--- src/rtl/rggen_register_access_arbiter_pkg.sv ---
// Shared encodings for the register access arbiter and its bus adapters.
// FSM states, response status codes and a small one-hot helper.
package rggen_register_access_arbiter_pkg;

  typedef enum logic [1:0] {
    IDLE     = 2'd0,
    ACCESS   = 2'd1,
    RESPONSE = 2'd2
  } state_e;

  localparam logic [1:0] OKAY   = 2'b00;
  localparam logic [1:0] EXOKAY = 2'b01;
  localparam logic [1:0] SLVERR = 2'b10;
  localparam logic [1:0] DECERR = 2'b11;

  function automatic logic [1:0] idx_onehot(
    input logic idx
  );
    return idx ? 2'b10 : 2'b01;
  endfunction

endpackage

--- src/rtl/rggen_register_access_arbiter_if.sv ---
// Requester-side and shared register-bus signals of the access arbiter.
// master: the arbiter's view; slave: requesters plus register block.
interface rggen_register_access_arbiter_if #(
  parameter int ADDRESS_WIDTH = 8,
  parameter int DATA_WIDTH    = 32
);

  logic [1:0]                 req_valid;
  logic [1:0]                 req_ready;
  logic [1:0]                 req_write;
  logic [2*ADDRESS_WIDTH-1:0] req_address;
  logic [2*DATA_WIDTH-1:0]    req_write_data;
  logic [2*DATA_WIDTH-1:0]    req_strobe;
  logic [1:0]                 resp_valid;
  logic [1:0]                 resp_ready;
  logic [1:0]                 resp_status;
  logic [DATA_WIDTH-1:0]      resp_read_data;

  logic                       register_valid;
  logic                       register_write;
  logic [ADDRESS_WIDTH-1:0]   register_address;
  logic [DATA_WIDTH-1:0]      register_write_data;
  logic [DATA_WIDTH-1:0]      register_strobe;
  logic                       register_ready;
  logic [1:0]                 register_status;
  logic [DATA_WIDTH-1:0]      register_read_data;

  modport master (
    input  req_valid,
    output req_ready,
    input  req_write,
    input  req_address,
    input  req_write_data,
    input  req_strobe,
    output resp_valid,
    input  resp_ready,
    output resp_status,
    output resp_read_data,
    output register_valid,
    output register_write,
    output register_address,
    output register_write_data,
    output register_strobe,
    input  register_ready,
    input  register_status,
    input  register_read_data
  );

  modport slave (
    output req_valid,
    input  req_ready,
    output req_write,
    output req_address,
    output req_write_data,
    output req_strobe,
    input  resp_valid,
    output resp_ready,
    input  resp_status,
    input  resp_read_data,
    input  register_valid,
    input  register_write,
    input  register_address,
    input  register_write_data,
    input  register_strobe,
    output register_ready,
    output register_status,
    output register_read_data
  );

endinterface

--- src/rtl/rggen_round_robin_arbiter_2.sv ---
// Two-way round-robin grant: the requester that did not win last time
// has priority; a lone requester always wins.
module rggen_round_robin_arbiter_2 (
  input  logic [1:0] i_request,
  input  logic       i_last_grant,
  output logic [1:0] o_grant
);

  always_comb begin
    o_grant = 2'b00;
    unique case (1'b1)
      (i_request == 2'b11): o_grant = i_last_grant ? 2'b01 : 2'b10;
      (i_request == 2'b01): o_grant = 2'b01;
      (i_request == 2'b10): o_grant = 2'b10;
      default:              o_grant = 2'b00;
    endcase
  end

endmodule

--- src/rtl/rggen_register_access_arbiter.sv ---
// Shares one register bus between two requesters, one access at a time.
// Optional watchdog: RGGEN_REGISTER_ACCESS_ARBITER_TIMEOUT_EN.
module rggen_register_access_arbiter
  import rggen_register_access_arbiter_pkg::*;
#(
  parameter int ADDRESS_WIDTH  = 8,
  parameter int DATA_WIDTH     = 32,
  parameter int TIMEOUT_CYCLES = 64
)(
  input logic                             i_clk,
  input logic                             i_rst,
  rggen_register_access_arbiter_if.master bus_if
);

  localparam int AW = ADDRESS_WIDTH;
  localparam int DW = DATA_WIDTH;

  if (TIMEOUT_CYCLES < 2) begin : g_cfg_check
    $error("TIMEOUT_CYCLES must be at least 2");
  end

  state_e          state_q;
  state_e          state_d;
  logic            last_q;
  logic            last_d;
  logic            sel_q;
  logic            sel_d;
  logic            valid_q;
  logic            valid_d;
  logic            write_q;
  logic            write_d;
  logic [AW-1:0]   addr_q;
  logic [AW-1:0]   addr_d;
  logic [DW-1:0]   wdata_q;
  logic [DW-1:0]   wdata_d;
  logic [DW-1:0]   strobe_q;
  logic [DW-1:0]   strobe_d;
  logic [1:0]      resp_valid_q;
  logic [1:0]      resp_valid_d;
  logic [1:0]      status_q;
  logic [1:0]      status_d;
  logic [DW-1:0]   rdata_q;
  logic [DW-1:0]   rdata_d;

  logic [1:0]      grant;
  logic [1:0]      req_ready;
  logic            gidx;

`ifdef RGGEN_REGISTER_ACCESS_ARBITER_TIMEOUT_EN
  localparam int            CW       = $clog2(TIMEOUT_CYCLES);
  localparam logic [CW-1:0] CNT_LAST = CW'(TIMEOUT_CYCLES - 1);

  logic [CW-1:0]   cnt_q;
  logic [CW-1:0]   cnt_d;
`endif

  rggen_round_robin_arbiter_2 u_rr (
    .i_request    (bus_if.req_valid),
    .i_last_grant (last_q),
    .o_grant      (grant)
  );

  assign gidx      = grant[1];
  assign req_ready = (state_q == IDLE) ? grant : 2'b00;

  always_comb begin
    state_d      = state_q;
    last_d       = last_q;
    sel_d        = sel_q;
    valid_d      = valid_q;
    write_d      = write_q;
    addr_d       = addr_q;
    wdata_d      = wdata_q;
    strobe_d     = strobe_q;
    resp_valid_d = resp_valid_q;
    status_d     = status_q;
    rdata_d      = rdata_q;
`ifdef RGGEN_REGISTER_ACCESS_ARBITER_TIMEOUT_EN
    cnt_d        = cnt_q;
`endif
    unique case (state_q)
      IDLE: begin
        if (|(bus_if.req_valid & req_ready)) begin
          state_d  = ACCESS;
          last_d   = gidx;
          sel_d    = gidx;
          valid_d  = 1'b1;
          write_d  = bus_if.req_write[gidx];
          addr_d   = gidx ? bus_if.req_address[2*AW-1:AW]
                          : bus_if.req_address[AW-1:0];
          wdata_d  = gidx ? bus_if.req_write_data[2*DW-1:DW]
                          : bus_if.req_write_data[DW-1:0];
          strobe_d = gidx ? bus_if.req_strobe[2*DW-1:DW]
                          : bus_if.req_strobe[DW-1:0];
`ifdef RGGEN_REGISTER_ACCESS_ARBITER_TIMEOUT_EN
          cnt_d    = '0;
`endif
        end
      end
      ACCESS: begin
        // A real completion always wins over the watchdog.
        if (bus_if.register_ready) begin
          state_d      = RESPONSE;
          valid_d      = 1'b0;
          resp_valid_d = idx_onehot(sel_q);
          status_d     = bus_if.register_status;
          rdata_d      = write_q ? '0 : bus_if.register_read_data;
        end
`ifdef RGGEN_REGISTER_ACCESS_ARBITER_TIMEOUT_EN
        else if (cnt_q == CNT_LAST) begin
          state_d      = RESPONSE;
          valid_d      = 1'b0;
          resp_valid_d = idx_onehot(sel_q);
          status_d     = SLVERR;
          rdata_d      = '0;
        end else begin
          cnt_d        = cnt_q + CW'(1);
        end
`endif
      end
      RESPONSE: begin
        if (bus_if.resp_ready[sel_q]) begin
          state_d      = IDLE;
          resp_valid_d = 2'b00;
        end
      end
      default: begin
        state_d = IDLE;
      end
    endcase
  end

  always_ff @(posedge i_clk) begin
    if (i_rst) begin
      state_q      <= IDLE;
      last_q       <= 1'b1;
      sel_q        <= 1'b0;
      valid_q      <= 1'b0;
      write_q      <= 1'b0;
      addr_q       <= '0;
      wdata_q      <= '0;
      strobe_q     <= '0;
      resp_valid_q <= 2'b00;
      status_q     <= OKAY;
      rdata_q      <= '0;
`ifdef RGGEN_REGISTER_ACCESS_ARBITER_TIMEOUT_EN
      cnt_q        <= '0;
`endif
    end else begin
      state_q      <= state_d;
      last_q       <= last_d;
      sel_q        <= sel_d;
      valid_q      <= valid_d;
      write_q      <= write_d;
      addr_q       <= addr_d;
      wdata_q      <= wdata_d;
      strobe_q     <= strobe_d;
      resp_valid_q <= resp_valid_d;
      status_q     <= status_d;
      rdata_q      <= rdata_d;
`ifdef RGGEN_REGISTER_ACCESS_ARBITER_TIMEOUT_EN
      cnt_q        <= cnt_d;
`endif
    end
  end

  assign bus_if.req_ready           = req_ready;
  assign bus_if.resp_valid          = resp_valid_q;
  assign bus_if.resp_status         = status_q;
  assign bus_if.resp_read_data      = rdata_q;
  assign bus_if.register_valid      = valid_q;
  assign bus_if.register_write      = write_q;
  assign bus_if.register_address    = addr_q;
  assign bus_if.register_write_data = wdata_q;
  assign bus_if.register_strobe     = strobe_q;

endmodule

--- src/flat_wrapper.sv ---
// flat-port wrapper written by rule: the top's interface ports become plain ports
module rggen_register_access_arbiter_flat import rggen_register_access_arbiter_pkg::*;
#(
  parameter int ADDRESS_WIDTH  = 8,
  parameter int DATA_WIDTH     = 32,
  parameter int TIMEOUT_CYCLES = 64
)
  (i_clk, i_rst, bus_if_req_valid, bus_if_req_ready, bus_if_req_write, bus_if_req_address, bus_if_req_write_data, bus_if_req_strobe, bus_if_resp_valid, bus_if_resp_ready, bus_if_resp_status, bus_if_resp_read_data, bus_if_register_valid, bus_if_register_write, bus_if_register_address, bus_if_register_write_data, bus_if_register_strobe, bus_if_register_ready, bus_if_register_status, bus_if_register_read_data);
  rggen_register_access_arbiter_if #(.ADDRESS_WIDTH(ADDRESS_WIDTH), .DATA_WIDTH(DATA_WIDTH)) bus_if_i ();
  input logic i_clk;
  input logic i_rst;
  input wire logic [$bits(bus_if_i.req_valid)-1:0] bus_if_req_valid;
  output wire logic [$bits(bus_if_i.req_ready)-1:0] bus_if_req_ready;
  input wire logic [$bits(bus_if_i.req_write)-1:0] bus_if_req_write;
  input wire logic [$bits(bus_if_i.req_address)-1:0] bus_if_req_address;
  input wire logic [$bits(bus_if_i.req_write_data)-1:0] bus_if_req_write_data;
  input wire logic [$bits(bus_if_i.req_strobe)-1:0] bus_if_req_strobe;
  output wire logic [$bits(bus_if_i.resp_valid)-1:0] bus_if_resp_valid;
  input wire logic [$bits(bus_if_i.resp_ready)-1:0] bus_if_resp_ready;
  output wire logic [$bits(bus_if_i.resp_status)-1:0] bus_if_resp_status;
  output wire logic [$bits(bus_if_i.resp_read_data)-1:0] bus_if_resp_read_data;
  output wire logic [$bits(bus_if_i.register_valid)-1:0] bus_if_register_valid;
  output wire logic [$bits(bus_if_i.register_write)-1:0] bus_if_register_write;
  output wire logic [$bits(bus_if_i.register_address)-1:0] bus_if_register_address;
  output wire logic [$bits(bus_if_i.register_write_data)-1:0] bus_if_register_write_data;
  output wire logic [$bits(bus_if_i.register_strobe)-1:0] bus_if_register_strobe;
  input wire logic [$bits(bus_if_i.register_ready)-1:0] bus_if_register_ready;
  input wire logic [$bits(bus_if_i.register_status)-1:0] bus_if_register_status;
  input wire logic [$bits(bus_if_i.register_read_data)-1:0] bus_if_register_read_data;
  assign bus_if_i.req_valid = bus_if_req_valid;
  assign bus_if_req_ready = bus_if_i.req_ready;
  assign bus_if_i.req_write = bus_if_req_write;
  assign bus_if_i.req_address = bus_if_req_address;
  assign bus_if_i.req_write_data = bus_if_req_write_data;
  assign bus_if_i.req_strobe = bus_if_req_strobe;
  assign bus_if_resp_valid = bus_if_i.resp_valid;
  assign bus_if_i.resp_ready = bus_if_resp_ready;
  assign bus_if_resp_status = bus_if_i.resp_status;
  assign bus_if_resp_read_data = bus_if_i.resp_read_data;
  assign bus_if_register_valid = bus_if_i.register_valid;
  assign bus_if_register_write = bus_if_i.register_write;
  assign bus_if_register_address = bus_if_i.register_address;
  assign bus_if_register_write_data = bus_if_i.register_write_data;
  assign bus_if_register_strobe = bus_if_i.register_strobe;
  assign bus_if_i.register_ready = bus_if_register_ready;
  assign bus_if_i.register_status = bus_if_register_status;
  assign bus_if_i.register_read_data = bus_if_register_read_data;
  rggen_register_access_arbiter #(.ADDRESS_WIDTH(ADDRESS_WIDTH), .DATA_WIDTH(DATA_WIDTH), .TIMEOUT_CYCLES(TIMEOUT_CYCLES)) u_core (.i_clk(i_clk), .i_rst(i_rst), .bus_if(bus_if_i));
endmodule
--- config.mk ---
export PLATFORM = asap7
export DESIGN_NAME = rggen_register_access_arbiter_flat
export DESIGN_NICKNAME = d
export VERILOG_FILES = /design/src/rtl/rggen_register_access_arbiter_pkg.sv /design/src/rtl/rggen_register_access_arbiter_if.sv /design/src/rtl/rggen_round_robin_arbiter_2.sv /design/src/rtl/rggen_register_access_arbiter.sv /design/src/flat_wrapper.sv
export SDC_FILE = /design/constraint.sdc
export NUM_CORES = 1
export LEC_CHECK = 0
export ABC_AREA = 1
export BUFFER_PORTS_ARGS = -buffer_cell BUFx2_ASAP7_75t_R
export CELL_PAD_IN_SITES_DETAIL_PLACEMENT = 1
export CELL_PAD_IN_SITES_GLOBAL_PLACEMENT = 2
export CORE_MARGIN = 2
export CORE_UTILIZATION = 33
export CORNER = TC
export DETAILED_ROUTE_END_ITERATION = 6
export GPL_ROUTABILITY_DRIVEN = 0
export HOLD_SLACK_MARGIN = 15.0
export PLACE_DENSITY_LB_ADDON = 0.1
export RECOVER_POWER = 100
export SLEW_MARGIN = 20
export SYNTH_ARGS = -nofsm -noshare
export SYNTH_HDL_FRONTEND = slang
export SYNTH_SLANG_ARGS = --single-unit
--- constraint.sdc ---
# times in ps, capacitances in fF
create_clock -name i_clk -period 635 [get_ports i_clk]
set_clock_uncertainty 5 [all_clocks]
set_input_delay 31.75 -clock i_clk [delete_from_list [all_inputs] [get_ports i_clk]]
set_output_delay 31.75 -clock i_clk [all_outputs]
set_load 3 [all_outputs]
--- asap7_excerpts/config.mk ---
# Some lines of asap7/config.mk
# The design's config.mk overrides what is set with ?=.
export DONT_USE_CELLS          = *x1p*_ASAP7* *xp*_ASAP7*
export DONT_USE_CELLS          += SDF* ICG*
export IO_PLACER_H             ?= M4
export IO_PLACER_V             ?= M5
export PLACE_DENSITY ?= 0.60
export MIN_ROUTING_LAYER       ?= M2
export MIN_CLK_ROUTING_LAYER   ?= M4
export MAX_ROUTING_LAYER       ?= M7
--- asap7_excerpts/tech.lef ---
# Some lines of asap7/lef/asap7_tech_1x_201209.lef
LAYER M2
  TYPE ROUTING ;
  DIRECTION HORIZONTAL ;
  WIDTH 0.018 ;
  PITCH 0.045 0.036 ;
END M2
LAYER M3
  TYPE ROUTING ;
  DIRECTION VERTICAL ;
  PITCH 0.036 ;
  WIDTH 0.018 ;
END M3
LAYER M4
  TYPE ROUTING ;
  DIRECTION HORIZONTAL ;
  PITCH 0.048 ;
  WIDTH 0.024 ;
END M4
LAYER M5
  TYPE ROUTING ;
  DIRECTION VERTICAL ;
  PITCH 0.048 ;
  WIDTH 0.024 ;
END M5
LAYER M6
  TYPE ROUTING ;
  DIRECTION HORIZONTAL ;
  PITCH 0.064 ;
  WIDTH 0.032 ;
END M6
LAYER M7
  TYPE ROUTING ;
  DIRECTION VERTICAL ;
  PITCH 0.064 ;
  WIDTH 0.032 ;
  TYPE ROUTING ;
  DIRECTION VERTICAL ;
END M7
# Some lines of asap7/lef/asap7sc7p5t_28_R_1x_220121a.lef
SITE asap7sc7p5t
  CLASS CORE ;
  SIZE 0.054 BY 0.270 ;
END asap7sc7p5t
--- asap7_excerpts/setRC.tcl ---
# Some lines of asap7/setRC.tcl
# Resistance in kohm and capacitance in fF, per um of wire. Final timing uses extracted values instead.
set_layer_rc -layer M2 -resistance 4.62311E-02 -capacitance 1.84542E-01
set_layer_rc -layer M3 -resistance 3.63251E-02 -capacitance 1.53955E-01
set_layer_rc -layer M4 -resistance 2.03083E-02 -capacitance 1.89434E-01
set_layer_rc -layer M5 -resistance 1.93005E-02 -capacitance 1.71593E-01
set_layer_rc -layer M6 -resistance 1.18619E-02 -capacitance 1.76146E-01
set_layer_rc -layer M7 -resistance 1.25311E-02 -capacitance 1.47030E-01
set_wire_rc -signal -resistance 3.23151E-02 -capacitance 1.73323E-01
set_wire_rc -clock -resistance 5.13971E-02 -capacitance 1.44549E-01
--- asap7_excerpts/cells.lib ---
/* Excerpt of the cell library that the flow read, with its values unchanged. It holds, for a
   selection of cell families, the type with the most total area after synthesis of run 1. It also
   covers part of the worst setup path after synthesis of run 1. Some of that path's arcs have their
   delay table, with only the index points near the path's slews and loads. All files have the units
   and conditions of the first. Other cells, attributes and tables are omitted. */
/* asap7/lib/NLDM/asap7sc7p5t_AO_RVT_TT_nldm_211120.lib.gz */
library (asap7sc7p5t_AO_RVT_TT_nldm_211120) {
  delay_model : table_lookup;
  capacitive_load_unit (1,ff);
  leakage_power_unit : "1pW";
  time_unit : "1ps";
  voltage_unit : "1V";
  input_threshold_pct_fall : 50;
  input_threshold_pct_rise : 50;
  nom_temperature : 25;
  nom_voltage : 0.7;
  output_threshold_pct_fall : 50;
  output_threshold_pct_rise : 50;
  slew_lower_threshold_pct_fall : 10;
  slew_lower_threshold_pct_rise : 10;
  slew_upper_threshold_pct_fall : 90;
  slew_upper_threshold_pct_rise : 90;
  operating_conditions (PVT_0P7V_25C) {
    process : 1;
    temperature : 25;
    voltage : 0.7;
  }
  lu_table_template (delay_template_7x7_x1) {
    variable_1 : input_net_transition;
    variable_2 : total_output_net_capacitance;
  }
  cell (AOI21x1_ASAP7_75t_R) {
    area : 0.11664;
    pin (Y) {
      direction : output;
      function : "(!A1 * !B) + (!A2 * !B)";
      timing () {
        related_pin : "A2";
        timing_sense : negative_unate;
        timing_type : combinational;
        cell_fall (delay_template_7x7_x1) {
          index_1 ("20, 40");
          index_2 ("2.88, 5.76");
          values ( \
            "17.7008, 25.9404", \
            "21.8327, 30.7354" \
          );
        }
      }
    }
    pin (A1) {
      direction : input;
      capacitance : 1.11252;
    }
    pin (A2) {
      direction : input;
      capacitance : 0.963289;
    }
    pin (B) {
      direction : input;
      capacitance : 1.13437;
    }
  }
}
/* asap7/lib/NLDM/asap7sc7p5t_INVBUF_RVT_TT_nldm_220122.lib.gz */
library (asap7sc7p5t_INVBUF_RVT_TT_nldm_211120) {
  lu_table_template (delay_template_7x7_x1) {
    variable_1 : input_net_transition;
    variable_2 : total_output_net_capacitance;
  }
  cell (BUFx12f_ASAP7_75t_R) {
    area : 0.26244;
    pin (Y) {
      direction : output;
      function : "A";
      timing () {
        related_pin : "A";
        timing_sense : positive_unate;
        timing_type : combinational;
        cell_rise (delay_template_7x7_x1) {
          index_1 ("40, 80, 160");
          index_2 ("11.52, 23.04, 46.08");
          values ( \
            "27.7024, 32.2982, 40.6709", \
            "34.5034, 39.1339, 47.5545", \
            "43.5814, 48.4611, 56.9025" \
          );
        }
      }
    }
    pin (A) {
      direction : input;
      capacitance : 2.34288;
    }
  }
  cell (INVx1_ASAP7_75t_R) {
    area : 0.04374;
    leakage_power () {
      value : 51.1588;
    }
    pin (Y) {
      direction : output;
      function : "!A";
    }
    pin (A) {
      direction : input;
      capacitance : 0.619928;
    }
  }
  cell (INVx4_ASAP7_75t_R) {
    area : 0.08748;
    pin (Y) {
      direction : output;
      function : "!A";
      timing () {
        related_pin : "A";
        timing_sense : negative_unate;
        timing_type : combinational;
        cell_rise (delay_template_7x7_x1) {
          index_1 ("20, 40");
          index_2 ("11.52, 23.04, 46.08");
          values ( \
            "20.9625, 32.5006, 55.386", \
            "28.0286, 40.0879, 62.8896" \
          );
        }
      }
    }
    pin (A) {
      direction : input;
      capacitance : 2.33645;
    }
  }
}
/* asap7/lib/NLDM/asap7sc7p5t_OA_RVT_TT_nldm_211120.lib.gz */
library (asap7sc7p5t_OA_RVT_TT_nldm_211120) {
  lu_table_template (delay_template_7x7_x1) {
    variable_1 : input_net_transition;
    variable_2 : total_output_net_capacitance;
  }
  cell (OAI21x1_ASAP7_75t_R) {
    area : 0.11664;
    leakage_power () {
      value : 140.085;
    }
    pin (Y) {
      direction : output;
      function : "(!A1 * !A2) + (!B)";
      timing () {
        related_pin : "A1";
        timing_sense : negative_unate;
        timing_type : combinational;
        cell_rise (delay_template_7x7_x1) {
          index_1 ("10, 20, 40");
          index_2 ("2.88, 5.76, 11.52");
          values ( \
            "20.4185, 31.5702, 53.9106", \
            "23.7343, 34.8714, 57.1136", \
            "30.292, 41.7025, 63.7443" \
          );
        }
      }
    }
    pin (A1) {
      direction : input;
      capacitance : 1.1124;
    }
    pin (A2) {
      direction : input;
      capacitance : 0.952497;
    }
    pin (B) {
      direction : input;
      capacitance : 1.25069;
    }
  }
}
/* asap7/lib/NLDM/asap7sc7p5t_SEQ_RVT_TT_nldm_220123.lib */
library (asap7sc7p5t_SEQ_RVT_TT_nldm_220123) {
  lu_table_template (delay_template_7x7) {
    variable_1 : input_net_transition;
    variable_2 : total_output_net_capacitance;
  }
  cell (DFFHQNx1_ASAP7_75t_R) {
    area : 0.2916;
    leakage_power () {
      value : 229.737;
    }
    pin (QN) {
      direction : output;
      function : "IQN";
      timing () {
        related_pin : "CLK";
        timing_sense : non_unate;
        timing_type : rising_edge;
        cell_rise (delay_template_7x7) {
          index_1 ("5, 10");
          index_2 ("0.72, 1.44, 2.88, 5.76");
          values ( \
            "46.8856, 51.7585, 59.6949, 73.0025", \
            "48.6113, 53.4897, 61.4278, 74.7336" \
          );
        }
      }
    }
    pin (CLK) {
      direction : input;
      capacitance : 0.474736;
    }
    pin (D) {
      direction : input;
      capacitance : 0.558822;
    }
    ff (IQN,IQNN) {
      clocked_on : "CLK";
      next_state : "!D";
    }
  }
}
/* asap7/lib/NLDM/asap7sc7p5t_SIMPLE_RVT_TT_nldm_211120.lib.gz */
library (asap7sc7p5t_SIMPLE_RVT_TT_nldm_211120) {
  lu_table_template (delay_template_7x7_x1) {
    variable_1 : input_net_transition;
    variable_2 : total_output_net_capacitance;
  }
  cell (NAND2x1_ASAP7_75t_R) {
    area : 0.08748;
    leakage_power () {
      value : 91.2355;
    }
    pin (Y) {
      direction : output;
      function : "(!A) + (!B)";
    }
    pin (A) {
      direction : input;
      capacitance : 0.990183;
    }
    pin (B) {
      direction : input;
      capacitance : 0.990331;
    }
  }
  cell (NOR2x2_ASAP7_75t_R) {
    area : 0.1458;
    leakage_power () {
      value : 164.126;
    }
    pin (Y) {
      direction : output;
      function : "(!A * !B)";
      timing () {
        related_pin : "A";
        timing_sense : negative_unate;
        timing_type : combinational;
        cell_fall (delay_template_7x7_x1) {
          index_1 ("10, 20, 40");
          index_2 ("1.44, 2.88");
          values ( \
            "10.4477, 12.9059", \
            "13.5865, 16.426", \
            "18.053, 21.9103" \
          );
        }
      }
      timing () {
        related_pin : "B";
        timing_sense : negative_unate;
        timing_type : combinational;
        cell_rise (delay_template_7x7_x1) {
          index_1 ("5, 10, 20");
          index_2 ("1.44, 2.88");
          values ( \
            "8.34589, 11.2507", \
            "9.89096, 12.8734", \
            "12.4282, 16.01" \
          );
        }
      }
    }
    pin (A) {
      direction : input;
      capacitance : 1.93079;
    }
    pin (B) {
      direction : input;
      capacitance : 2.05083;
    }
  }
}
# --- Word-level counts from Yosys, hierarchy flattened ---
# Cells that the tools add are included.
classes:
  addsub: 0
  multipliers: 0
  n_div: 0
  order_cmp: 2
  eq_ne: 8
  shifts: 0
  mux: 21
  bitwise_logic: 1
  n_reduce_logical: 9
ops:
  columns: ["op", "count"]
  rows:
  - ["32-bit two-way mux", 3]
  - ["2-bit two-way mux", 7]
  - ["2-bit one-hot mux with 3 select lines", 2]
  - ["3-bit AND reduction", 3]
  - ["8-bit two-way mux", 1]
  - ["2-bit == test (second input constant)", 3]
  - ["1-bit two-way mux", 6]
  - ["2-bit by 1-bit == test with 1-bit output (second input constant)", 2]
  - ["1-bit by 2-bit less-than comparator with 1-bit output (second input constant)", 2]
  - ["2-bit inequality test (second input constant)", 2]
  - ["2-bit one-hot mux with 2 select lines", 1]
  - ["2-bit AND reduction", 2]
  - ["2-bit nonzero test", 2]
  - ["2-bit bitwise AND", 1]
  - ["2-bit zero test", 1]
  - ["2-bit by 1-bit inequality test with 1-bit output (second input constant)", 1]
  - ["1-bit one-hot mux with 2 select lines", 1]
  - ["2-bit OR reduction", 1]
totals:
  register_bits: 114
  latchBits: 0
  mem_bits_rw: 0
  romBits: 0
  word_cells: 52
  n_memories: 0

# --- Longest topological paths before layout ---
# Gate-level depths: netlist of run 1.
depth:
  ltp_word: 7
  mapped_depth: 8

# --- By module ---
# A second synthesis of run 1 with hierarchy kept.
hier_totals:
  cells_unflattened: 797
  area_unflattened_um2: 92.408
by_module_without_submodules:
  columns: ["module", "n_inst", "cells_each", "area_each_um2", "seq_area_each_um2"]
  rows:
  - ["rggen_register_access_arbiter", 1, 792, 92.000, 33.242]
  - ["rggen_round_robin_arbiter_2", 1, 5, 0.408, 0.000]

# --- Least setup slack after synthesis of run 1 ---
# Ideal clock, no wire load.
synth_timing:
  kind: "register -> register"
  start: "register u_core.last_q"
  end: "register u_core.addr_q[0] (netlist: u_core.bus_if.register_address[0])"
  t_arrival_ps: 219.1
  t_required_ps: 609.9
  slack_ps: 390.8
  stages_incl_launch_ff: 8
  period_less_slack_ps: 244.2
  cell_sequence: "DFFHQNx1 > INVx1 > OAI21x1 > AOI21x1 > INVx4 > BUFx12f > NOR2x2 > NOR2x2"
synth_via:
  elab_chain_cells: 6
synth_lines:
  columns: ["item", "line", "source"]
  rows:
  - ["start, declared", "rggen_register_access_arbiter.sv:24", "logic last_q;"]
  - ["start signal, assigned", "rggen_register_access_arbiter.sv:151", "last_q <= last_d;"]
  - ["2-bit two-way mux *", "rggen_round_robin_arbiter_2.sv:12", "(i_request == 2'b11): o_grant = i_last_grant ? 2'b01 : 2'b10;"]
  - ["2-bit one-hot mux with 3 select lines *", "rggen_round_robin_arbiter_2.sv:11", "unique case (1'b1)"]
  - ["2-bit two-way mux", "rggen_register_access_arbiter.sv:64", "assign req_ready = (state_q == IDLE) ? grant : 2'b00;"]
  - ["2-bit bitwise AND", "rggen_register_access_arbiter.sv:83", "if (|(bus_if.req_valid & req_ready)) begin"]
  - ["2-bit OR reduction", "rggen_register_access_arbiter.sv:83", null]
  - ["2-bit AND reduction (no line)", null, null]
  - ["end signal, assigned", "rggen_register_access_arbiter.sv:155", "addr_q <= addr_d;"]
  - ["end, declared", "rggen_register_access_arbiter.sv:32", "logic [AW-1:0] addr_q;"]
# Mark *: on every way between the ends. The rest lies on a longest branch, timed or not.
# A chain may end at the register's enable or synchronous reset.

# --- Worst setup path in the final report of run 1 ---
layout_timing:
  start: "register u_core.state_q[1]"
  end: "register u_core.addr_q[7] (netlist: u_core.bus_if.register_address[7])"
layout_via:
  elab_chain_cells: 5
layout_lines:
  columns: ["item", "line", "source"]
  rows:
  - ["start, declared", "rggen_register_access_arbiter.sv:22", "state_e state_q;"]
  - ["start signal, assigned", "rggen_register_access_arbiter.sv:150", "state_q <= state_d;"]
  - ["2-bit zero test *", "rggen_register_access_arbiter.sv:64, rggen_register_access_arbiter.sv:81", null]
  - ["2-bit two-way mux", "rggen_register_access_arbiter.sv:64", null]
  - ["2-bit bitwise AND", "rggen_register_access_arbiter.sv:83", null]
  - ["2-bit OR reduction", "rggen_register_access_arbiter.sv:83", null]
  - ["2-bit AND reduction (no line) *", null, null]
# Marks and branches as above.

# --- Use of the excerpt's cells after synthesis of run 1 ---
synth_cell_usage:
  columns: ["lib_cell", "count", "total_area_um2"]
  rows:
  - ["DFFHQNx1", 114, 33.242]
  - ["NOR2x2", 140, 20.412]
  - ["NAND2x1", 225, 19.683]
  - ["OAI21x1", 81, 9.448]
  - ["INVx1", 119, 5.205]
  - ["BUFx12f", 7, 1.837]
  - ["AOI21x1", 9, 1.050]
  - ["INVx4", 1, 0.087]
  - ["other types (10)", 162, 14.507]
  - ["total", 858, 105.472]

# --- Worst setup path after synthesis of run 1, arc by arc ---
# Ideal clock, no wire load.
synth_launch:
  kind: "register -> register"
  launch_clk_at_ps: 0.0
synth_path_arcs:
  columns: ["lib_cell", "arc", "edge_in_out", "input_slew_ps", "fanout", "load_cap_fF", "cell_delay_ps", "out_arrival_ps"]
  rows:
  - ["DFFHQNx1", "CLK->QN", "rise->rise", 0.0, 3, 2.84, 57.8, 57.8]
  - ["INVx1", "A->Y", "rise->fall", 36.9, 2, 2.06, 19.9, 77.7]
  - ["OAI21x1", "A1->Y", "fall->rise", 22.3, 3, 2.93, 24.7, 102.4]
  - ["AOI21x1", "A2->Y", "rise->fall", 34.4, 4, 4.61, 25.9, 128.3]
  - ["INVx4", "A->Y", "fall->rise", 36.3, 10, 19.29, 34.8, 163.0]
  - ["BUFx12f", "A->Y", "rise->rise", 48.5, 10, 18.63, 32.0, 195.0]
  - ["NOR2x2", "A->Y", "rise->fall", 20.7, 1, 2.04, 14.9, 210.0]
  - ["NOR2x2", "B->Y", "fall->rise", 15.0, 1, 0.56, 9.1, 219.1]
synth_path_end:
  t_arrival_ps: 219.1
  t_required_ps: 609.9
  slack_ps: 390.8

==> results of run 1 <==
==> how the worst min path moves through the flow <==
stage / endpoint / slack [ps] / cells after the start
after global placement: u_core.bus_if.resp_status[1] / 48 / 1
after detailed placement: u_core.bus_if.resp_status[1] / 49 / 1
final: u_core.bus_if.register_write_data[7] / 16 / 7
after CTS: u_core.bus_if.register_address[4] / -20 / 5
after global routing: u_core.bus_if.register_write_data[17] / 14 / 7
after floorplan: u_core.bus_if.resp_valid[1] / 21 / 1
==> worst max-delay path: cells and delay by family, from the launching register on <==
| family | cells | cell delay, ps |
|---|---|---|
| buffers and inverters | 3 | 221 |
| AO/OA/AOI/OAI | 2 | 79 |
| AND/OR/NAND/NOR | 2 | 45 |
| flip-flops | 1 | 66 |
==> stage by stage <==
step	instance area, sq um	total power [mW]
global route	170	0.912
CTS	152	0.840
detailed placement	126	0.547
global placement	126	0.545
finish	170	0.881
floorplan	105	0.487
==> final cells by class <==
type	instances	area, sq um
Timing Repair Buffer	807	60.2
Clock inverter	13	2.23
Clock buffer	19	4.01
Sequential cell	114	33.2
Inverter	121	5.41
Tap cell	130	3.79
Fill cell	2554	143
Multi-Input combinational cell	570	61.1
==> per-layer routing <==
metal	up-vias	global-route usage, %	wire length [microns]
M7	-	0	0
M5	4	4.22	241
M4	196	5.62	402
M3	473	15.2	1600
M1	4115	-	-
M6	0	0	0
M2	4979	15.1	1230
==> state kept, by name, indices dropped and copies added, names as in the netlist, 2 cells and up <==
register	cells
u_core.bus_if.register_strobe	32
u_core.bus_if.register_write_data	32
u_core.bus_if.resp_read_data	32
u_core.bus_if.register_address	8
u_core.bus_if.resp_status	2
u_core.bus_if.resp_valid	2
u_core.state_q	2
==> power by group <==
part | switching, mW | total [mW] | internal, mW
clock | 0.114 | 0.259 | 0.145
combinational | 0.191 | 0.361 | 0.170
sequential | 0.00791 | 0.260 | 0.252
==> cell usage in the layout (no fill, tap or decap) <==
cell / count
DFFHQNx1: 114
OAI21x1: 81
CKINVDCx5p33: 2
INVx4: 1
BUFx6f: 4
BUFx24: 4
AO21x1: 32
NAND2x1: 225
NOR2x2: 140
INVx1: 119
BUFx4: 1
AND3x1: 2
AND2x2: 36
OA21x2: 34
AOI21x1: 9
BUFx10: 17
BUFx2: 798
BUFx3: 2
INVx3: 2
NOR2x1: 11
INVx5: 5
CKINVDCx6p67: 2
INVx6: 3
==> kinds of logic (layout without fill, tap and decap cells) <==
group,count (synthesis),count (layout),share of synthesized area [%]
DFF,114,114,31.5
AOI/OAI and AO/OA,156,156,15.9
buffers and inverters,174,960,10.5
and+or+nand+nor,414,414,42.1
==> cell usage after synthesis (all sizes together) <==
cell type | instances | share of area (%)
AND2 | 36 | 3.0
AND3 | 2 | 0.17
AO21 | 32 | 2.7
AOI21 | 9 | 1.0
BUF | 53 | 5.4
DFFHQN | 114 | 32
INV | 121 | 5.1
NAND2 | 225 | 19
NOR2 | 151 | 20
OA21 | 34 | 3.3
OAI21 | 81 | 9.0
==> impl_results.md, run 1 <==
- Status: finished with violations
- Failing checks: slew limit
- Port Buffer Count: just under 300
- Reg2Reg Capture Point: u_core.bus_if.register_address[7]
- Layout area overhead: 61.3%
- Critical path launch point type: register
- Final Max Tran Viols: 76
- Crit Path Class: reg -> reg
- Clk sinks: 114
- Worst hold start: bus_if_req_write_data[7]
- N_diodes: 0
- CP max-delay cell: BUFx2
- Worst Path Arrival: 526 ps
- Vias in the first global route: 8919
- Num rows: 65
- DIE HEIGHT: around 22 microns
- Clk pin slew, worst setup/hold paths: 16 ps
- HPWL Detailed: 2270 microns
- Routed length per instance: 1.96 microns
- Placed insts: 1242
- Library cells used by synthesis: 18
- GRT Overall Usage: 8.10%
- R2r setup slk: ~180 ps
- Layout Utilization: 54.4%
- Die ar.: 479 sq um
- CTS root buf: BUFx4
- Worst-path maximum fanout: 75
- DRT antenna net count: 0
- Worst setup endpoint: u_core.bus_if.register_address[7]
- Mean Syn Cell Area: between 0.1 and 0.15 sq um
- Initial core utilization: about a third
- Worst Max-Slew Pin Slew: 426 ps
- Crit path from: u_core.state_q[1]
- Mapped cell area: 105 sq um
- Synth Register Bits: 114
- Setup WS post-layout: 177 ps
- Max clock buf depth: 2
- Cell count after synthesis: between 800 and 900
- Tmin final: 458 ps
- Register area share after synthesis: 31.5%
- RSZ-0062 raised after global routing: no
- CTS tree: done
- Setup repair bufs after CTS: 0
- Slew headroom: -33.0%
- Die span in x: between 20 and 25 microns
- Fin crit share: 72.1%
- CTS Hold Buffers Added: 261
- CTS buffer count: 17
- DRC viols: 0
- Iteration-0 DRC Markers: 80
- CP dominant cell by count: BUFx2
- I/O pin total: 299
- Crit-path max cell delay: 182 ps
- WP data required: roughly 700 ps
- Via count: 9767
- Largest net degree at the start of global routing: between 70 and 80
- Post-CTS Resized: 0
- H-tree depth: 4
- Final Hold Fails: 0
- Setup TNS: 0 ps
- Total grt overflow: 0
- Nets: 1818
- R2r startpoint: u_core.state_q[1]
- Hold crit path type: in -> reg
- WL final: ~3500 microns
- DP Worst Slack: 258 ps
- Worst skew pair latency: roughly 84 ps
- Share of layout cells above drive strength 1: 63.9%
- Worst VDD drop: 1.77 mV
- Cell chain of the critical path: AND2x2 -> INVx1 -> AOI21x1 -> BUFx2 -> OAI21x1 -> NOR2x2 -> BUFx2
- Core box area: 313 sq um
- Max Cap Viol: 0
- Peak Freq: 2180 MHz
- Worst r2r path cells: 7
- Final std cells w/o fill: 1774
- Vias per cell: 5.51
- WHS: 16.0 ps
- Yosys warns: 1
- First-pass GRT wire length: 4870 microns
- Setup crit end kind: register
- Drt first pass iters: 4
- Power Density: between 5000 and 6000 nW/um^2
- Post-synth net total: between 1000 and 1500
- Final Setup Violations: 0
- Static Leak: 152 nW
(Power assumes the default switching activity.)
==> inputs of run 2 (changes only) <==
--- a/config.mk
+++ b/config.mk
@@ -5,12 +5,12 @@
 export SDC_FILE = /design/constraint.sdc
 export NUM_CORES = 1
 export LEC_CHECK = 0
-export ABC_AREA = 1
+export ABC_AREA = 0
 export BUFFER_PORTS_ARGS = -buffer_cell BUFx2_ASAP7_75t_R
 export CELL_PAD_IN_SITES_DETAIL_PLACEMENT = 1
 export CELL_PAD_IN_SITES_GLOBAL_PLACEMENT = 2
 export CORE_MARGIN = 2
-export CORE_UTILIZATION = 33
+export CORE_UTILIZATION = 28
 export CORNER = TC
 export DETAILED_ROUTE_END_ITERATION = 6
 export GPL_ROUTABILITY_DRIVEN = 0
==> constraint.sdc (replaced) <==
# times in ps, capacitances in fF
create_clock -name i_clk -period 460 [get_ports i_clk]
set_clock_uncertainty 5 [all_clocks]
set_input_delay 23 -clock i_clk [delete_from_list [all_inputs] [get_ports i_clk]]
set_output_delay 23 -clock i_clk [all_outputs]
set_load 3 [all_outputs]
==> run 2 against run 1 <==
  * Area after synthesis shrank 22%
  * Power is 17% higher
  * Clock-buffer cell count rose by 3
  * Register-to-register slack got worse by 97 ps
  * Via count decreased by 7.9%
  * The run now ends clean
  * Final cell count down 12%
  * Global-route usage is 0.079 points lower
  * Sequential cell count unchanged
  * Cell area shrank 16%
  * Routed wire length fell by 5.9%
  * Largest cell class is now non-clock buffers
==> impl_results.md, run 2 <==
- Sw Pwr: between 0.3 and 0.4 mW
- Worst Max-Slew Pin Slew: between 300 and 400 ps
- Die span in x: 21.1 microns
- Register area share after synthesis: 40.4%
- Layout area overhead: 73.6%
- P_int: 0.727 mW
- Final Hold Fails: 0
- Max clock buf depth: 2
- Setup crit end kind: register
- Post-synth top cells: INVx1, DFFHQNx1, AND2x2
- Crit-path max cell delay: 99 ps
- Setup TNS: 0 ps
- Largest cells by area after synthesis: DFFHQNx1, AND2x2, OA211x2
- Critical path launch point type: register
- Crit Path Class: reg -> reg
- Tmin final: about 380 ps
- CTS tree: done
- GRT M3 Usage: between 10 and 15%
- Share of layout cells above drive strength 1: 70.3%
- Dominant cell type by area after synthesis: DFFHQNx1
- Slew headroom: between 5 and 6%
- Vias in the first global route: 8082
- Max Cap Viol: 0
- CTS root buf: BUFx4
- Final std cells w/o fill: between 1500 and 2000
- WHS: 18.6 ps
- Most frequent cells in the layout: BUFx2, INVx1, DFFHQNx1
- GRT Overall Usage: 8.03%
- DIE HEIGHT: 21.1 microns
- Vias per cell: 5.74
- Power Density: 7230 nW/um^2
- HPWL Detailed: between 2000 and 2500 microns
- Setup WS post-layout: roughly 80 ps
- Most numerous cell in the Yosys netlist: INVx1
- Placed cell area: 106 sq um
- Placed insts: 1092
- Final Max Tran Viols: 0
- Num rows: 62
- Commonest non-fill, non-tap cell in the layout: BUFx2
- DP Worst Slack: 159 ps
- Hold EP: u_core.bus_if.register_strobe[9]
- CP max-delay cell: BUFx2
- Fin crit share: 82.5%
- Hold crit path type: in -> reg
- Initial core utilization: 28.8%
- GR M2 Demand/Resource: 15.2%
- Core box area: 286 sq um
- M4 Use GR: 5.89%
- Worst Path Arrival: between 400 and 500 ps
- Yosys warns: 1
- DRC viols: 0
- Nets: 1616
- Cell count after synthesis: 704
- Post-synth net total: 891
- I/O pin total: 299
- RSZ-0062 raised after global routing: no
- R2r setup slk: 80 ps
- Largest net degree at the start of global routing: between 40 and 50
- Net switching fraction of the power: between 20% and 30%
- Comb pwr share: 32.2%
- Clock share of power: 33.1%
- Synth Register Bits: 114
- Library cells used by synthesis: 19
- Static Leak: approximately 130 nW
- WL final: 3280 microns
- First-pass GRT wire length: 4520 microns
- Fraction of registers with async set/reset: 0%
- Worst-path maximum fanout: just over 40
- Clk pin slew, worst setup/hold paths: 17 ps
- Peak Freq: 2630 MHz
- Final Setup Violations: 0
- Cell chain of the critical path: OA21x2 -> BUFx2 -> AO21x1 -> OA211x2 -> BUFx2
- WP data required: about 520 ps
- Worst VDD drop: 2.43 mV
- Drt first pass iters: 4
- Worst hold start: bus_if_req_strobe[41]
- Synth Flop Type: DFFHQNx1
- H-tree depth: 4
- Reg2Reg Capture Point: u_core.bus_if.register_write_data[15]
- Via count: about 9000
- Worst r2r path cells: 5
- Clk sinks: 114
- Grt peak-use layer: M2
- R2r startpoint: u_core.last_q
- DRT antenna net count: 0
- Top cell type's share of synthesized area: 40.4%
- Port Buffer Count: 298
- Mean Syn Cell Area: approximately 0.12 sq um
- Hold Path Stages: 5
- Die ar.: 447 sq um
- Routed length per instance: 2.09 microns
- CP dominant cell by count: BUFx2
- Worst skew pair latency: 82 ps
- Mapped cell area: 82.3 sq um
- N_diodes: 0
- Total grt overflow: 0
- Setup repair bufs after CTS: 0
- Status: completed
- CTS buffer count: 17
- Seq pwr share: 34.7%
- Final cell area excluding filler cells: 143 sq um
- Iteration-0 DRC Markers: 161
-- run 2: power groups by stage --
stage                     Combinational, mW  Clock (mW)  Sequential [mW]
after floorplan                       0.180           0            0.364
after global placement                0.251           0            0.369
after detailed placement              0.256           0            0.367
after CTS                             0.296       0.348            0.359
after global routing                  0.351       0.357            0.360
final                                 0.332       0.342            0.359
-- run 2: how the worst max path moves through the flow --
stage	from	slack [ps]	end
floorplan	u_core.state_q[0]	225	u_core.bus_if.resp_read_data[23]
global placement	u_core.state_q[0]	134	u_core.bus_if.register_strobe[18]
detailed placement	u_core.last_q	159	u_core.bus_if.register_strobe[28]
CTS	u_core.last_q	115	bus_if_req_ready[1]
global route	u_core.last_q	65	u_core.bus_if.register_write_data[16]
finish	u_core.last_q	80	u_core.bus_if.register_write_data[15]
-- run 2: metrics by stage --
stage | power (mW) | utilization (%)
floorplan | 0.544 | -
global placement | 0.620 | 36.7
detailed placement | 0.623 | 37.0
CTS | 1.00 | 44.6
global route | 1.07 | 50.0
finish | 1.03 | 50.0
-- run 2: per-layer routing --
metal	vias up	routed length, microns
M1	3714	-
M5	2	244
M3	483	1450
M2	4603	1190
M4	193	385
M7	-	0
M6	0	0
-- run 2: cell families after synthesis --
kind of cell | synth area share (%)
AO/OA/AOI/OAI | 23.7
buffers and inverters | 11.3
flip-flops | 40.4
AND/OR/NAND/NOR | 24.5
-- run 2: repair_timing --
item	4_1_cts	5_1_grt
hold buffers	228	214
gates resized for setup	0	0
endpoints found under the hold margin	114	80
-- run 2: cell type report --
class / count / area, sq um
fillers: 2303 / 143
repair buffers: 760 / 56.0
multi-input cells: 420 / 39.7
flip-flops and latches: 114 / 33.2
inverters: 116 / 5.07
clock buffers: 22 / 4.27
well taps: 124 / 3.62
clock inverters: 10 / 0.875
-- run 2: worst max-delay path, delay by kind of cell, from the launching register on --
family / cells / cell delay (ps)
AOI/OAI and AO/OA: 3 / 144
buffers and inverters: 2 / 119
DFF: 1 / 71
==> inputs of run 3 (changes only) <==
==> constraint.sdc (replaced) <==
# times in ps, capacitances in fF
create_clock -name i_clk -period 350 [get_ports i_clk]
set_clock_uncertainty 5 [all_clocks]
set_input_delay 17.5 -clock i_clk [delete_from_list [all_inputs] [get_ports i_clk]]
set_output_delay 17.5 -clock i_clk [all_outputs]
set_load 3 [all_outputs]
==> run 3 against run 2 <==
  * The flow now finishes with violations (hold timing)
  * Worst hold slack worse by 22 ps
  * Final cell count is 2.9% higher
  * Combinational power is 36% higher
  * Clock power is 25% higher
  * Sequential share of layout area is 0.44 points lower
  * Largest power group unchanged
==> impl_results.md, run 3 (synthesized netlist as in run 2, its figures left out) <==
- CTS root buf: BUFx4
- Placed cell area: 105 sq um
- GR M2 Demand/Resource: 14.9%
- Layout area overhead: 76.9%
- CP top delay family: buffers and inverters
- Via count: 9256
- Setup TNS: 0 ps
- Commonest non-fill, non-tap cell in the layout: BUFx2
- Static Leak: 137 nW
- Clk sinks: 114
- Final Max Tran Viols: 0
- Crit-path max cell delay: 79 ps
- CP max-delay cell: BUFx3
- M4 Use GR: approximately 6.2%
- Nets: 1661
- Fin crit share: between 90% and 100%
- Max clock buf depth: 2
- DRC viols: 0
- Worst Path Arrival: 388 ps
- Register area: 33.2 sq um
- Die ar.: 447 sq um
- Post-CTS Resized: 0
- Largest net degree at the start of global routing: between 70 and 80
- Buf/Inv on CP: 3
- DIE HEIGHT: 21.1 microns
- Worst-path maximum fanout: 73
- Final Hold Fails: a little over 40
- Peak Freq: 3090 MHz
- Core box area: 286 sq um
- Drt first pass iters: 4
- Slew headroom: between 30% and 40%
- First-pass GRT wire length: roughly 4500 microns
- Clk pin slew, worst setup/hold paths: 14 ps
- Routed length per instance: 2.11 microns
- Total grt overflow: 0
- Failing checks: hold timing
- WHS: -3.24 ps
- GRT Overall Usage: 8.04%
- Worst VDD drop: 2.89 mV
- Crit Path Class: reg -> reg
- Footprint of the multi-input gates: 39.6 sq um
- GRT M3 Usage: 14.2%
- Worst skew pair latency: 83 ps
- Initial core utilization: 28.8%
- Power Density: a little over 9000 nW/um^2
- Tmin final: 323 ps
- Status: finished with violations
- Final cell area excluding filler cells: 146 sq um
- WP data required: 414 ps
- Vias in the first global route: 7988
- Setup crit end kind: register
- RSZ-0062 raised after global routing: no
- Worst hold start: bus_if_req_address[3]
- Die span in x: ~21 microns
- CTS tree: done
- Max Cap Viol: 0
- Share of layout cells above drive strength 1: just over 70%
- N_diodes: 0
- H-tree depth: 4
- Grt peak-use layer: M2
- HPWL Detailed: 2110 microns
- Fill count: 2361
- Vias per cell: 5.75
- Crit path from: u_core.last_q
- CTS buffer count: 17
- I/O pin total: 299
- Critical path launch point type: register
- Cell chain of the critical path: OAI21x1 -> BUFx3 -> AND2x2 -> BUFx2 -> OA211x2 -> BUFx2
- Hold crit path type: in -> reg
- CP dominant cell by count: BUFx2
- WL final: between 3000 and 4000 microns
- Most frequent cells in the layout: BUFx2, INVx1, DFFHQNx1
- Final Setup Violations: 0
- Num rows: 62
- Port Buffer Count: 298
- R2r startpoint: u_core.last_q
- Iteration-0 DRC Markers: 97
- Worst Max-Slew Pin Slew: between 150 and 200 ps
- DRT antenna net count: 0
[run 3: worst reg2reg max path, stage by stage, from the launching register on]
cell	delay, ps
DFFHQNx1	70
OAI21x1	21
BUFx3	79
AND2x2	73
BUFx2	19
OA211x2	24
BUFx2	18
[run 3: power by group]
group	switching (mW)	internal [mW]	total [mW]
registers	0.0254	0.444	0.469
clock network	0.183	0.246	0.429
logic	0.196	0.254	0.450
total	0.404	0.944	1.35
[run 3: final timing paths]
path	to	slack, ps	cells after the start
max	u_core.bus_if.register_write_data[21]	27	6
max reg2reg	u_core.bus_if.register_write_data[21]	27	6
min reg2reg	u_core.bus_if.register_valid	67	2
min	u_core.bus_if.register_address[3]	-3	4
[run 3: stage by stage]
step	utilization, %	setup WS (ps)	hold slack [ps]	cells	total power [mW]
after CTS	44.2	28.5	-25.6	1342	1.29
final	51.0	26.7	-3.24	1611	1.35
after global placement	36.7	94.1	34.3	1085	0.813
after floorplan	-	115	7.21	704	0.715
after global routing	51.0	13.8	-7.45	1611	1.39
after detailed placement	36.7	90.0	34.5	1085	0.812
[run 3: cell type report]
type	instances	share of cell area [%]
Sequential cell	114	22.8
Multi-Input combinational cell	420	27.2
Clock inverter	11	0.641
Timing Repair Buffer	805	40.6
Inverter	116	3.50
Clock buffer	21	2.72
Tap cell	124	2.48
[run 3: repair_timing]
| item | CTS | global route |
|---|---|---|
| setup buffers | 0 | 0 |
| hold buffers | 225 | 269 |
| hold endpoints to repair | 114 | 83 |
[run 3: per-layer routing]
metal | wire, microns | part of all wire (%)
M2 | 1180 | 35
M3 | 1540 | 45
M4 | 439 | 13
M5 | 238 | 7.0
M6 | 0 | 0
M7 | 0 | 0
